### src/rtl/fpga_pkg.sv
`default_nettype none
// ============================================================================
//  Module      : fpga_pkg
//  Description : Shared types and constants for the FPGA bring-up path
//                (result reporter FSM states, frame slot counts).
//  Revision    : 1.0 - initial release
// ============================================================================
package fpga_pkg;

  // Frame phases of the serial LED reporter
  typedef enum logic [1:0] {
    IDLE  = 2'd0,
    START = 2'd1,
    DATA  = 2'd2,
    STOP  = 2'd3
  } state_t;

  // Slot counts of the fixed frame sections
  localparam int START_SLOTS = 1;
  localparam int STOP_SLOTS  = 2;

endpackage
`default_nettype wire

### src/rtl/slot_timer.sv
`default_nettype none
// ============================================================================
//  Module      : slot_timer
//  Description : Free-running 0..TICK_DIV-1 slot counter with synchronous
//                clear; slot_end is high on the wrap cycle while enabled.
//  Revision    : 1.0 - initial release
// ============================================================================
module slot_timer #(
  parameter int TICK_DIV = 50_000_000
) (
  input  logic clk,
  input  logic rst,
  input  logic clear,
  input  logic enable,
  output logic slot_end
);

  localparam int                CNT_W  = (TICK_DIV > 1) ? $clog2(TICK_DIV) : 1;
  localparam logic [CNT_W-1:0]  C_LAST = CNT_W'(TICK_DIV - 1);

  logic [CNT_W-1:0] r_cnt;
  logic             w_wrap;

  // Wrap is decoded from the registered count only, so slot_end has no
  // path from any input other than enable.
  assign w_wrap   = (r_cnt == C_LAST);
  assign slot_end = enable && w_wrap;

  // Slot counter: cleared on request, otherwise counts and wraps while enabled
  always_ff @(posedge clk or posedge rst) begin
    if (rst) begin
      r_cnt <= '0;
    end else if (clear) begin
      r_cnt <= '0;
    end else if (enable) begin
      if (w_wrap) begin
        r_cnt <= '0;
      end else begin
        r_cnt <= r_cnt + 1'b1;
      end
    end
  end

endmodule
`default_nettype wire

### src/rtl/led_result_reporter.sv
`default_nettype none
// ============================================================================
//  Module      : led_result_reporter
//  Description : Accepts one {carry, y} result over valid/ready and plays it
//                out on a single LED as START(1) / DATA MSB-first / STOP(0,0)
//                frame, each slot lasting TICK_DIV clock cycles.
//  Revision    : 1.0 - initial release
// ============================================================================
module led_result_reporter
  import fpga_pkg::*;
#(
  parameter int TICK_DIV = 50_000_000,
  parameter int DATA_W   = 8
) (
  input  logic              CLK100MHZ,
  input  logic              RST,
  input  logic              in_valid,
  output logic              in_ready,
  input  logic [DATA_W-1:0] in_y,
  input  logic              in_carry,
  output logic              led,
  output logic              busy
);

  localparam int SH_W = DATA_W + 1;

  // The bit counter is reused to count START and STOP slots, so size it for
  // the largest of the three terminal values.
  localparam int C_MAX_A   = (DATA_W > STOP_SLOTS - 1) ? DATA_W : STOP_SLOTS - 1;
  localparam int C_MAX_CNT = (C_MAX_A > START_SLOTS - 1) ? C_MAX_A : START_SLOTS - 1;
  localparam int C_BIT_W   = (C_MAX_CNT > 0) ? $clog2(C_MAX_CNT + 1) : 1;

  localparam logic [C_BIT_W-1:0] C_DATA_LAST  = C_BIT_W'(DATA_W);
  localparam logic [C_BIT_W-1:0] C_START_LAST = C_BIT_W'(START_SLOTS - 1);
  localparam logic [C_BIT_W-1:0] C_STOP_LAST  = C_BIT_W'(STOP_SLOTS - 1);

  state_t             r_state;
  logic [C_BIT_W-1:0] r_bit_cnt;
  logic [SH_W-1:0]    r_shreg;
  logic               r_led;

  logic w_idle;
  logic w_accept;
  logic w_slot_end;

  assign w_idle   = (r_state == IDLE);
  assign w_accept = w_idle && in_valid;
  assign in_ready = w_idle;
  assign busy     = ~w_idle;
  assign led      = r_led;

  slot_timer #(
    .TICK_DIV (TICK_DIV)
  ) u_slot_timer (
    .clk      (CLK100MHZ),
    .rst      (RST),
    .clear    (w_accept),
    .enable   (~w_idle),
    .slot_end (w_slot_end)
  );

  // Frame sequencer: state, slot/bit counting, shift register and LED flop
  always_ff @(posedge CLK100MHZ or posedge RST) begin
    if (RST) begin
      r_state   <= IDLE;
      r_bit_cnt <= '0;
      r_shreg   <= '0;
      r_led     <= 1'b0;
    end else begin
      case (r_state)
        IDLE: begin
          r_led <= 1'b0;
          if (w_accept) begin
            r_shreg   <= {in_carry, in_y};
            r_bit_cnt <= '0;
            r_led     <= 1'b1;
            r_state   <= START;
          end
        end

        START: begin
          if (w_slot_end) begin
            if (r_bit_cnt == C_START_LAST) begin
              r_bit_cnt <= '0;
              r_led     <= r_shreg[SH_W-1];
              r_state   <= DATA;
            end else begin
              r_bit_cnt <= r_bit_cnt + 1'b1;
            end
          end
        end

        DATA: begin
          if (w_slot_end) begin
            r_shreg <= r_shreg << 1;
            if (r_bit_cnt == C_DATA_LAST) begin
              r_bit_cnt <= '0;
              r_led     <= 1'b0;
              r_state   <= STOP;
            end else begin
              // Next bit is the one about to shift into the MSB position
              r_bit_cnt <= r_bit_cnt + 1'b1;
              r_led     <= r_shreg[SH_W-2];
            end
          end
        end

        STOP: begin
          r_led <= 1'b0;
          if (w_slot_end) begin
            if (r_bit_cnt == C_STOP_LAST) begin
              r_bit_cnt <= '0;
              r_state   <= IDLE;
            end else begin
              r_bit_cnt <= r_bit_cnt + 1'b1;
            end
          end
        end

        default: begin
          r_state <= IDLE;
          r_led   <= 1'b0;
        end
      endcase
    end
  end

endmodule
`default_nettype wire

### config.mk
export PLATFORM = ihp-sg13g2
export DESIGN_NAME = led_result_reporter
export DESIGN_NICKNAME = d
export VERILOG_FILES = /design/src/rtl/fpga_pkg.sv /design/src/rtl/slot_timer.sv /design/src/rtl/led_result_reporter.sv
export SDC_FILE = /design/constraint.sdc
export NUM_CORES = 1
export LEC_CHECK = 0
export ABC_AREA = 0
export BUFFER_PORTS_ARGS = -buffer_cell sg13g2_buf_2
export CORE_MARGIN = 20
export CORE_UTILIZATION = 30
export CTS_CLUSTER_SIZE = 7
export DETAILED_ROUTE_END_ITERATION = 8
export PLACE_DENSITY_LB_ADDON = 0.05
export SYNTH_ARGS = -nofsm -noshare
export SYNTH_HDL_FRONTEND = slang
export SYNTH_SLANG_ARGS = --single-unit
### constraint.sdc
create_clock -name CLK100MHZ -period 1.75 [get_ports CLK100MHZ]
set_input_delay 0 -clock CLK100MHZ [delete_from_list [all_inputs] [get_ports CLK100MHZ]]
set_output_delay 0 -clock CLK100MHZ [all_outputs]
set_load 0.02 [all_outputs]
==> results of run 1 <==
-- cell usage after synthesis, drive strengths merged (4+ instances only) --
library cell / n / share of area, %
nor2: 23 / 3.9
inv: 17 / 2.2
a21oi: 4 / 0.84
buf: 12 / 2.9
nor4: 9 / 3.3
o21ai: 25 / 5.3
nand4: 12 / 3.0
or2: 5 / 1.1
dfrbpq: 42 / 48
nand2: 20 / 3.4
nand3: 15 / 3.2
a21o: 5 / 1.5
nand2b: 4 / 0.84
xnor2: 10 / 3.4
nor3: 8 / 1.9
or3: 4 / 1.2
xor2: 4 / 1.3
mux2: 20 / 8.5
-- sequential cells by signal (all words and copies together), names as in the netlist --
| name | flops |
|---|---|
| r_state | 2 |
| r_bit_cnt | 4 |
| led | 1 |
| u_slot_timer.r_cnt | 26 |
| r_shreg | 9 |
-- how the worst max path moves through the flow --
stage | from | slack [ps] | end
finish | u_slot_timer.r_cnt[8] | 200 | r_shreg[7]
global route | u_slot_timer.r_cnt[8] | 70 | u_slot_timer.r_cnt[22]
CTS | u_slot_timer.r_cnt[8] | 200 | u_slot_timer.r_cnt[22]
detailed placement | u_slot_timer.r_cnt[8] | 210 | r_shreg[7]
global placement | u_slot_timer.r_cnt[8] | 250 | r_shreg[2]
floorplan | u_slot_timer.r_cnt[0] | 440 | r_shreg[1]
-- per-stage QoR --
stage | std cells | power (mW) | hold WS [ps]
2_1_floorplan | 256 | 2.02 | 95.6
6_report | 296 | 2.58 | 39.0
5_1_grt | 296 | 2.72 | 26.9
3_3_place_gp | 280 | 2.17 | 174
3_5_place_dp | 280 | 2.17 | 180
4_1_cts | 296 | 2.61 | 28.7
-- worst max-delay path: stages (launching register included) --
cell             delay, ps
sg13g2_dfrbpq_1        230
sg13g2_nor4_2          150
sg13g2_nand4_1         300
sg13g2_nor4_2          230
sg13g2_a21o_1          170
sg13g2_buf_2           160
sg13g2_mux2_1          190
-- report_power, final --
part	switching [mW]	internal [mW]
clock	0.231	0.199
sequential	0.0860	1.53
combinational	0.288	0.242
-- cell type report --
type | count | area [um^2] | share of cell area, %
Clock buffer | 9 | 131 | 2.80
Clock inverter | 6 | 32.7 | 0.701
Multi-Input combinational cell | 185 | 2040 | 43.7
Timing Repair Buffer | 37 | 308 | 6.62
Sequential cell | 42 | 2060 | 44.2
Inverter | 17 | 94.3 | 2.02
-- cells by family (layout without fill, tap and decap cells) --
| family | Yosys count | after routing | share of synthesized area, % |
|---|---|---|---|
| AND/OR/NAND/NOR | 113 | 113 | 25.3 |
| flip-flops | 42 | 42 | 47.7 |
| buffers and inverters | 29 | 69 | 5.09 |
| XOR/XNOR | 14 | 14 | 4.71 |
| AO/OA/AOI/OAI | 38 | 38 | 8.66 |
| multiplexers | 20 | 20 | 8.50 |
-- routing by layer --
metal	global-route usage [%]	share of wire, %	vias to the layer above	wire (um)
Metal4	0	1.5	0	113
Metal1	-	-	1008	-
Metal3	7.20	47	23	3590
Metal5	0	0	-	0
Metal2	10.3	52	851	3990
==> impl_metrics.json, run 1 <==
{
  "post-route-drc-count": 0,
  "finalHoldViolations": 0,
  "pre_cts_slack_ps": 209,
  "timing.max_slew.rel_slack_pct": 86.2,
  "report.final.slew_viol_count": 0,
  "r2r-start": "u_slot_timer.r_cnt[8]",
  "share_of_synthesized_area_occupied_by_flip_flops_and_latches_pct": 47.7,
  "grt_first_pass_wirelength_um": 12400,
  "diodes": 0,
  "antenna_found_initial": 0,
  "max_cap_viol_count": 0,
  "cts_made_buffers": 9,
  "cts_tree": "done",
  "grt_usage_pct": 4.28,
  "grt_max_degree": 9,
  "overflow": 0,
  "critPathMaxFanout": 8,
  "finalWorstSetupSlack_ps": 200,
  "avgSynthCellArea_um2": 16.8,
  "fmax_ghz": 0.645,
  "area_growth_pct": 8.04,
  "insertion_delay_ps": 230,
  "fin_tns_setup_ps": 0,
  "die-height_um": 160,
  "layout.filler_cells": 945,
  "min_from": "in_valid",
  "cts_post_setup_buffers_inserted": 0,
  "layout_commonest_cell": "sg13g2_dfrbpq_1",
  "final_core_utilization_pct": 33.3,
  "vias_per_cell": 6.36,
  "detail_route.iter0.violations": 56,
  "clock_skew_after_layout_ps": 5.38,
  "cts.path.max_buffers": 2,
  "postRouteAntennaNets": 0,
  "max_fanout_violation_count": 0,
  "netlist_area_um2": 4310,
  "timing.hold.worst_path_depth": 3,
  "outcome": "complete, no violations",
  "htree_num_levels": 3,
  "worstReg2RegEnd": "r_shreg[7]",
  "master_cell_of_the_clock_root_buffer": "sg13g2_buf_4",
  "power.ir.vdd_worst_mv": 4.78,
  "cts-resized-gates": 0,
  "holdCritPathClass": "primary input to flop",
  "worst-r2r-setup-slack_ps": 200,
  "syn_nets": 268,
  "worst_hold_path.endpoint": "u_slot_timer.r_cnt[2]",
  "drt_first_pass_iters": 4,
  "final_instance_area_um2": 4660,
  "nWellTaps": 0,
  "ff2ff_path_depth": 6,
  "grt_setup_unrepaired": "no",
  "yosysWarningCount": 1,
  "worstPathArrival_ps": 1660,
  "place_congestion": 0.463,
  "syn_inst": 256,
  "nets_final": 304,
  "routed_wl_um": 7690,
  "cts.hold.buffers_added": 1,
  "finalWorstPathRequiredPeriod_ps": 1550,
  "power.static_leakage_nw": 593,
  "worstSetupEndpointType": "flop",
  "postSynth.topFlopCell": "sg13g2_dfrbpq_1",
  "grt_pass1_vias": 1974,
  "layout.cells.most_common_list": "sg13g2_dfrbpq_1, sg13g2_o21ai_1, sg13g2_nor2_1, sg13g2_inv_1",
  "critical_path_class": "flop to flop",
  "portBuffers": 14,
  "postPlaceCellArea_um2": 4480,
  "core_area_um2": 14000,
  "dieWidth_um": 160,
  "setup-violations-final": 0,
  "vias": 1882,
  "synth.ff_latch_count": 42,
  "worstMarginPinSlew_ps": 347,
  "p_per_area_nw_per_um2": 553,
  "layout-drive-gt1-share_pct": 12.2,
  "post_drt_wl_per_cell_um": 26.0,
  "floorplan.initialDensity_pct": 30.8,
  "final.period_utilization_pct": 88.6,
  "fp-row-count": 31,
  "io_pins": 15,
  "critPathRequiredTime_ps": 1860,
  "count_of_different_cell_masters_after_synthesis": 35,
  "total_clock_sinks": 42,
  "startpoint_type": "flop",
  "die_area_um2": 25600,
  "detailed_place_hpwl_um": 5670,
  "clk_pin_slew_ps": 50
}
(Power assumes the default switching activity.)
==> run 2, diff against run 1 <==
Settings changed: CTS_CLUSTER_SIZE 7 to 5, RECOVER_POWER set to 100.
==> impl_metrics.json, run 2 (synthesis results as in run 1) <==
{
  "routedLengthmetal2_um": 4000,
  "grt_pass1_vias": 1974,
  "max_fanout_violation_count": 0,
  "fmax_ghz": 0.636,
  "final.period_utilization_pct": 89.8,
  "area_growth_pct": 7.28,
  "worstSetupEndpointType": "flop",
  "cts_tree": "done",
  "core_area_um2": 14000,
  "critPathRequiredTime_ps": 1860,
  "layout.filler_cells": 945,
  "critical_path.top_delay_family": "simple AND/OR/NAND/NOR gates",
  "grt_usage_pct": 4.28,
  "die-height_um": 160,
  "dieWidth_um": 160,
  "overflow": 0,
  "timing.max_slew.rel_slack_pct": 86.0,
  "grt_max_degree": 9,
  "insertion_delay_ps": 230,
  "worstPathCellList": "nor4_1 -> nand4_1 -> nor4_2 -> a21o_1 -> buf_2 -> mux2_1",
  "outcome": "complete, no violations",
  "finalPower_mw": 2.57,
  "power.static_leakage_nw": 595,
  "layout.cells.most_common_list": "sg13g2_dfrbpq_1, sg13g2_o21ai_1, sg13g2_buf_1, sg13g2_inv_1, sg13g2_nor2_1",
  "nets_final": 304,
  "routed_wl_um": 7680,
  "critical_path_class": "flop to flop",
  "layout_top_registers": "u_slot_timer.r_cnt: 26 flops, r_shreg: 9 flops, r_bit_cnt: 4 flops",
  "placed_cells_incl_taps": 280,
  "max_cap_viol_count": 0,
  "wl_metal4_um": 73,
  "floorplan.initialDensity_pct": 30.8,
  "io_pins": 15,
  "layout-drive-gt1-share_pct": 9.12,
  "diodes": 0,
  "grt_first_pass_wirelength_um": 12400,
  "final.hold.worst_slack_ps": 33.8,
  "p_per_area_nw_per_um2": 555,
  "clk_pin_slew_ps": 50,
  "fin_tns_setup_ps": 0,
  "place_congestion": 0.463,
  "holdCritPathClass": "primary input to flop",
  "finalWorstPathRequiredPeriod_ps": 1570,
  "postRouteAntennaNets": 0,
  "worst_path_max_delay_cell": "sg13g2_nand4_1",
  "die_area_um2": 25600,
  "grt_setup_unrepaired": "no",
  "worstPathArrival_ps": 1680,
  "largest_register_ffs": 26,
  "final_cell_count_no_fill": 296,
  "crit_buf_inv": 1,
  "top_layer_used": "Metal4",
  "vias_per_cell": 6.40,
  "setup-violations-final": 0,
  "master_cell_of_the_clock_root_buffer": "sg13g2_buf_4",
  "metal3WireLength_um": 3610,
  "fp-row-count": 31,
  "cts-resized-gates": 0,
  "detailed_place_hpwl_um": 5670,
  "power.ir.vdd_worst_mv": 9.18,
  "total_clock_sinks": 42,
  "worstMarginPinSlew_ps": 352,
  "post_drt_wl_per_cell_um": 25.9,
  "drt_first_pass_iters": 4,
  "critPathMaxFanout": 8,
  "layout_commonest_cell": "sg13g2_dfrbpq_1",
  "largest_register": "u_slot_timer.r_cnt",
  "clock_skew_after_layout_ps": 5.97,
  "vias": 1893,
  "finalHoldViolations": 0,
  "cp_slowest_stage_delay_ps": 310,
  "cts.path.max_buffers": 2,
  "report.final.slew_viol_count": 0,
  "portBuffers": 14,
  "htree_num_levels": 3,
  "detail_route.iter0.violations": 60,
  "post-route-drc-count": 0,
  "antenna_found_initial": 0,
  "nWellTaps": 0,
  "startpoint_type": "flop",
  "cts_made_buffers": 9
}
[run 2: cell types whose count changed in the layout (fill, tap and decap cells not counted)]
cell,previous run,this run
sg13g2_nand2_2,1,0
sg13g2_buf_2,17,12
sg13g2_nor3_2,1,0
sg13g2_buf_1,19,24
sg13g2_nor3_1,7,8
sg13g2_nand2_1,19,20
sg13g2_nor4_1,5,6
sg13g2_inv_1,22,23
sg13g2_nor4_2,4,3
sg13g2_inv_2,1,0
[run 2: power breakdown]
group / switching, mW / internal, mW / total, mW
clock: 0.231 / 0.199 / 0.431
sequential: 0.0859 / 1.53 / 1.61
combinational: 0.287 / 0.233 / 0.521
[run 2: metal layers]
| metal | vias to the layer above | track usage [%] |
|---|---|---|
| Metal5 | - | 0 |
| Metal4 | 0 | 0 |
| Metal3 | 22 | 7.20 |
| Metal2 | 861 | 10.3 |
| Metal1 | 1010 | - |
[run 2: final cells by class]
class / instances / area [um^2] / share of cell area (%)
inverter: 17 / 92.5 / 2.00
clock buffer: 9 / 131 / 2.82
timing repair buffer: 37 / 299 / 6.47
multi-input combinational: 185 / 2010 / 43.5
clock inverter: 6 / 32.7 / 0.706
sequential: 42 / 2060 / 44.5
[run 2: final timing paths]
path / start / endpoint / slack, ps / cells after the start
worst max-delay path: u_slot_timer.r_cnt[8] / r_shreg[7] / 180 / 6
worst min-delay path: in_valid / u_slot_timer.r_cnt[2] / 30 / 3
worst max register to register: u_slot_timer.r_cnt[8] / r_shreg[7] / 180 / 6
worst min register to register: r_shreg[0] / r_shreg[0] / 310 / 2
max in group asynchronous: RST / r_shreg[7] / 1090 / 4
min in group asynchronous: RST / u_slot_timer.r_cnt[17] / 150 / 2
[run 2: repair_timing]
item | in CTS | in global routing
setup endpoints to repair | 0 | 0
setup buffers | 0 | 0
hold endpoints to repair | 1 | 0
hold buffers | 1 | 0
[run 2: worst reg2reg max path, stage by stage, from the launching register on]
cell             delay [ps]
sg13g2_dfrbpq_1         220
sg13g2_nor4_1           180
sg13g2_nand4_1          310
sg13g2_nor4_2           230
sg13g2_a21o_1           170
sg13g2_buf_2            160
sg13g2_mux2_1           190
[run 2: per-stage QoR]
stage / worst slack [ps] / cell area [um^2] / utilization (%)
6_report: 178 / 4630 / 33.0
4_1_cts: 198 / 4660 / 33.3
3_3_place_gp: 250 / 4480 / 32.0
5_1_grt: 60.0 / 4630 / 33.0
3_5_place_dp: 209 / 4480 / 32.0
2_1_floorplan: 442 / 4310 / -
==> run 3, diff against run 2 <==
Settings changed: BUFFER_PORTS_ARGS -buffer_cell sg13g2_buf_2 to not set, DONT_BUFFER_PORTS set to 1.
==> impl_metrics.json, run 3 (synthesis results as in run 1) <==
{
  "grt_setup_unrepaired": "no",
  "post-route-drc-count": 0,
  "htree_num_levels": 3,
  "die_area_um2": 25600,
  "clk_pin_slew_ps": 50,
  "largest_register_ffs": 26,
  "cts_tree": "done",
  "layout_top_registers": "u_slot_timer.r_cnt: 26 flops, r_shreg: 9 flops, r_bit_cnt: 4 flops",
  "finalWorstSetupSlack_ps": 127,
  "startpoint_type": "flop",
  "timing.max_slew.rel_slack_pct": 88.1,
  "finalWorstPathRequiredPeriod_ps": 1620,
  "dieWidth_um": 160,
  "clock_skew_after_layout_ps": 7.16,
  "worstPathArrival_ps": 1740,
  "layout_commonest_cell": "sg13g2_dfrbpq_1",
  "layout.cells.most_common_list": "sg13g2_dfrbpq_1, sg13g2_buf_1, sg13g2_o21ai_1, sg13g2_inv_1, sg13g2_nor2_1",
  "final_core_utilization_pct": 33.5,
  "grt_max_degree": 9,
  "area_growth_pct": 8.88,
  "finalHoldViolations": 0,
  "setup-violations-final": 0,
  "io_pins": 15,
  "floorplan.initialDensity_pct": 30.8,
  "overflow": 0,
  "layout-drive-gt1-share_pct": 5.37,
  "worstMarginPinSlew_ps": 299,
  "fmax_ghz": 0.616,
  "postRouteAntennaNets": 0,
  "portBuffers": 0,
  "critical_path_class": "flop to flop",
  "max_fanout_violation_count": 0,
  "critPathMaxFanout": 8,
  "worst_path_max_delay_cell": "sg13g2_nor4_2",
  "sequential_cell_area_um2": 2060,
  "critPathRequiredTime_ps": 1870,
  "fin_tns_setup_ps": 0,
  "die-height_um": 160,
  "total_clock_sinks": 42,
  "nets_final": 306,
  "detail_route.iter0.violations": 61,
  "pre_cts_slack_ps": 99.0,
  "diodes": 0,
  "detailed_place_hpwl_um": 5810,
  "holdCritPathClass": "primary input to async pin",
  "worstSetupEndpointType": "flop",
  "core_area_um2": 14000,
  "largest_register": "u_slot_timer.r_cnt",
  "nWellTaps": 0,
  "master_cell_of_the_clock_root_buffer": "sg13g2_buf_4",
  "cts.path.max_buffers": 2,
  "multi_input_area_um2": 2010,
  "routed_wl_um": 7900,
  "grt_usage_pct": 4.39,
  "antenna_found_initial": 0,
  "p_per_area_nw_per_um2": 547,
  "power.static_leakage_nw": 595,
  "worstPathCellList": "nand4_1 -> or2_1 -> nor4_2 -> a21o_1 -> buf_1 -> mux2_1",
  "grt_first_pass_wirelength_um": 12600,
  "outcome": "complete, no violations",
  "final_instance_area_um2": 4700,
  "fp-row-count": 31,
  "postPlaceCellArea_um2": 4380,
  "cp_slowest_stage_delay_ps": 240,
  "drt_first_pass_iters": 4,
  "max_cap_viol_count": 0,
  "place_congestion": 0.462,
  "final.period_utilization_pct": 92.7,
  "power.ir.vdd_worst_mv": 7.13,
  "cts_made_buffers": 9,
  "vias_per_cell": 6.43,
  "report.final.slew_viol_count": 0,
  "post_drt_wl_per_cell_um": 26.5,
  "vias": 1917,
  "insertion_delay_ps": 230,
  "layout.filler_cells": 927,
  "grt_pass1_vias": 2007
}
[run 3: power by group]
group / internal (mW) / switching (mW) / total, mW
registers: 1.53 / 0.0861 / 1.61
logic: 0.232 / 0.282 / 0.514
clock network: 0.200 / 0.240 / 0.440
[run 3: metal layers]
metal | track usage [%] | vias to the layer above | routed length, um
Metal1 | - | 1022 | -
Metal2 | 10.3 | 871 | 4150
Metal3 | 7.54 | 24 | 3710
Metal4 | 0 | 0 | 45
Metal5 | 0 | - | 0
[run 3: area by class of cell]
class,count,area share [%]
Clock buffer,9,2.78
Timing Repair Buffer,39,7.92
Sequential cell,42,43.8
Inverter,17,1.97
Multi-Input combinational cell,185,42.8
Clock inverter,6,0.696
[run 3: critical path: cells and delay by family, from the launching register on]
| kind | cells | cell delay (ps) |
|---|---|---|
| AND/OR/NAND/NOR | 3 | 640 |
| flip-flops | 1 | 230 |
| buffers and inverters | 1 | 230 |
| multiplexers | 1 | 220 |
| AO/OA/AOI/OAI | 1 | 180 |
[run 3: repair_timing]
| item | CTS | global route |
|---|---|---|
| resized for setup | 0 | 0 |
| hold buffers | 9 | 0 |
| setup buffers | 0 | 3 |
| endpoints found under the setup margin | 0 | 7 |
| endpoints found under the hold margin | 10 | 0 |
[run 3: worst paths after layout]
| check | from | endpoint | slack [ps] | cells after the start |
|---|---|---|---|---|
| worst max-delay path | u_slot_timer.r_cnt[0] | r_shreg[1] | 130 | 6 |
| worst min-delay path | RST | r_state[1] | 20 | 1 |
| worst max register to register | u_slot_timer.r_cnt[0] | r_shreg[1] | 130 | 6 |
| worst min register to register | r_shreg[0] | r_shreg[0] | 310 | 2 |
| max in group asynchronous | RST | u_slot_timer.r_cnt[4] | 1220 | 3 |
| min in group CLK100MHZ | in_carry | r_shreg[8] | 20 | 3 |
[run 3: through the flow]
step                total power [mW]  std cells  hold WS, ps
detailed placement              2.15        271          105
CTS                             2.60        295         6.81
global placement                2.15        271          114
finish                          2.57        298         15.5
floorplan                       2.02        256         95.6
global route                    2.71        298         18.6
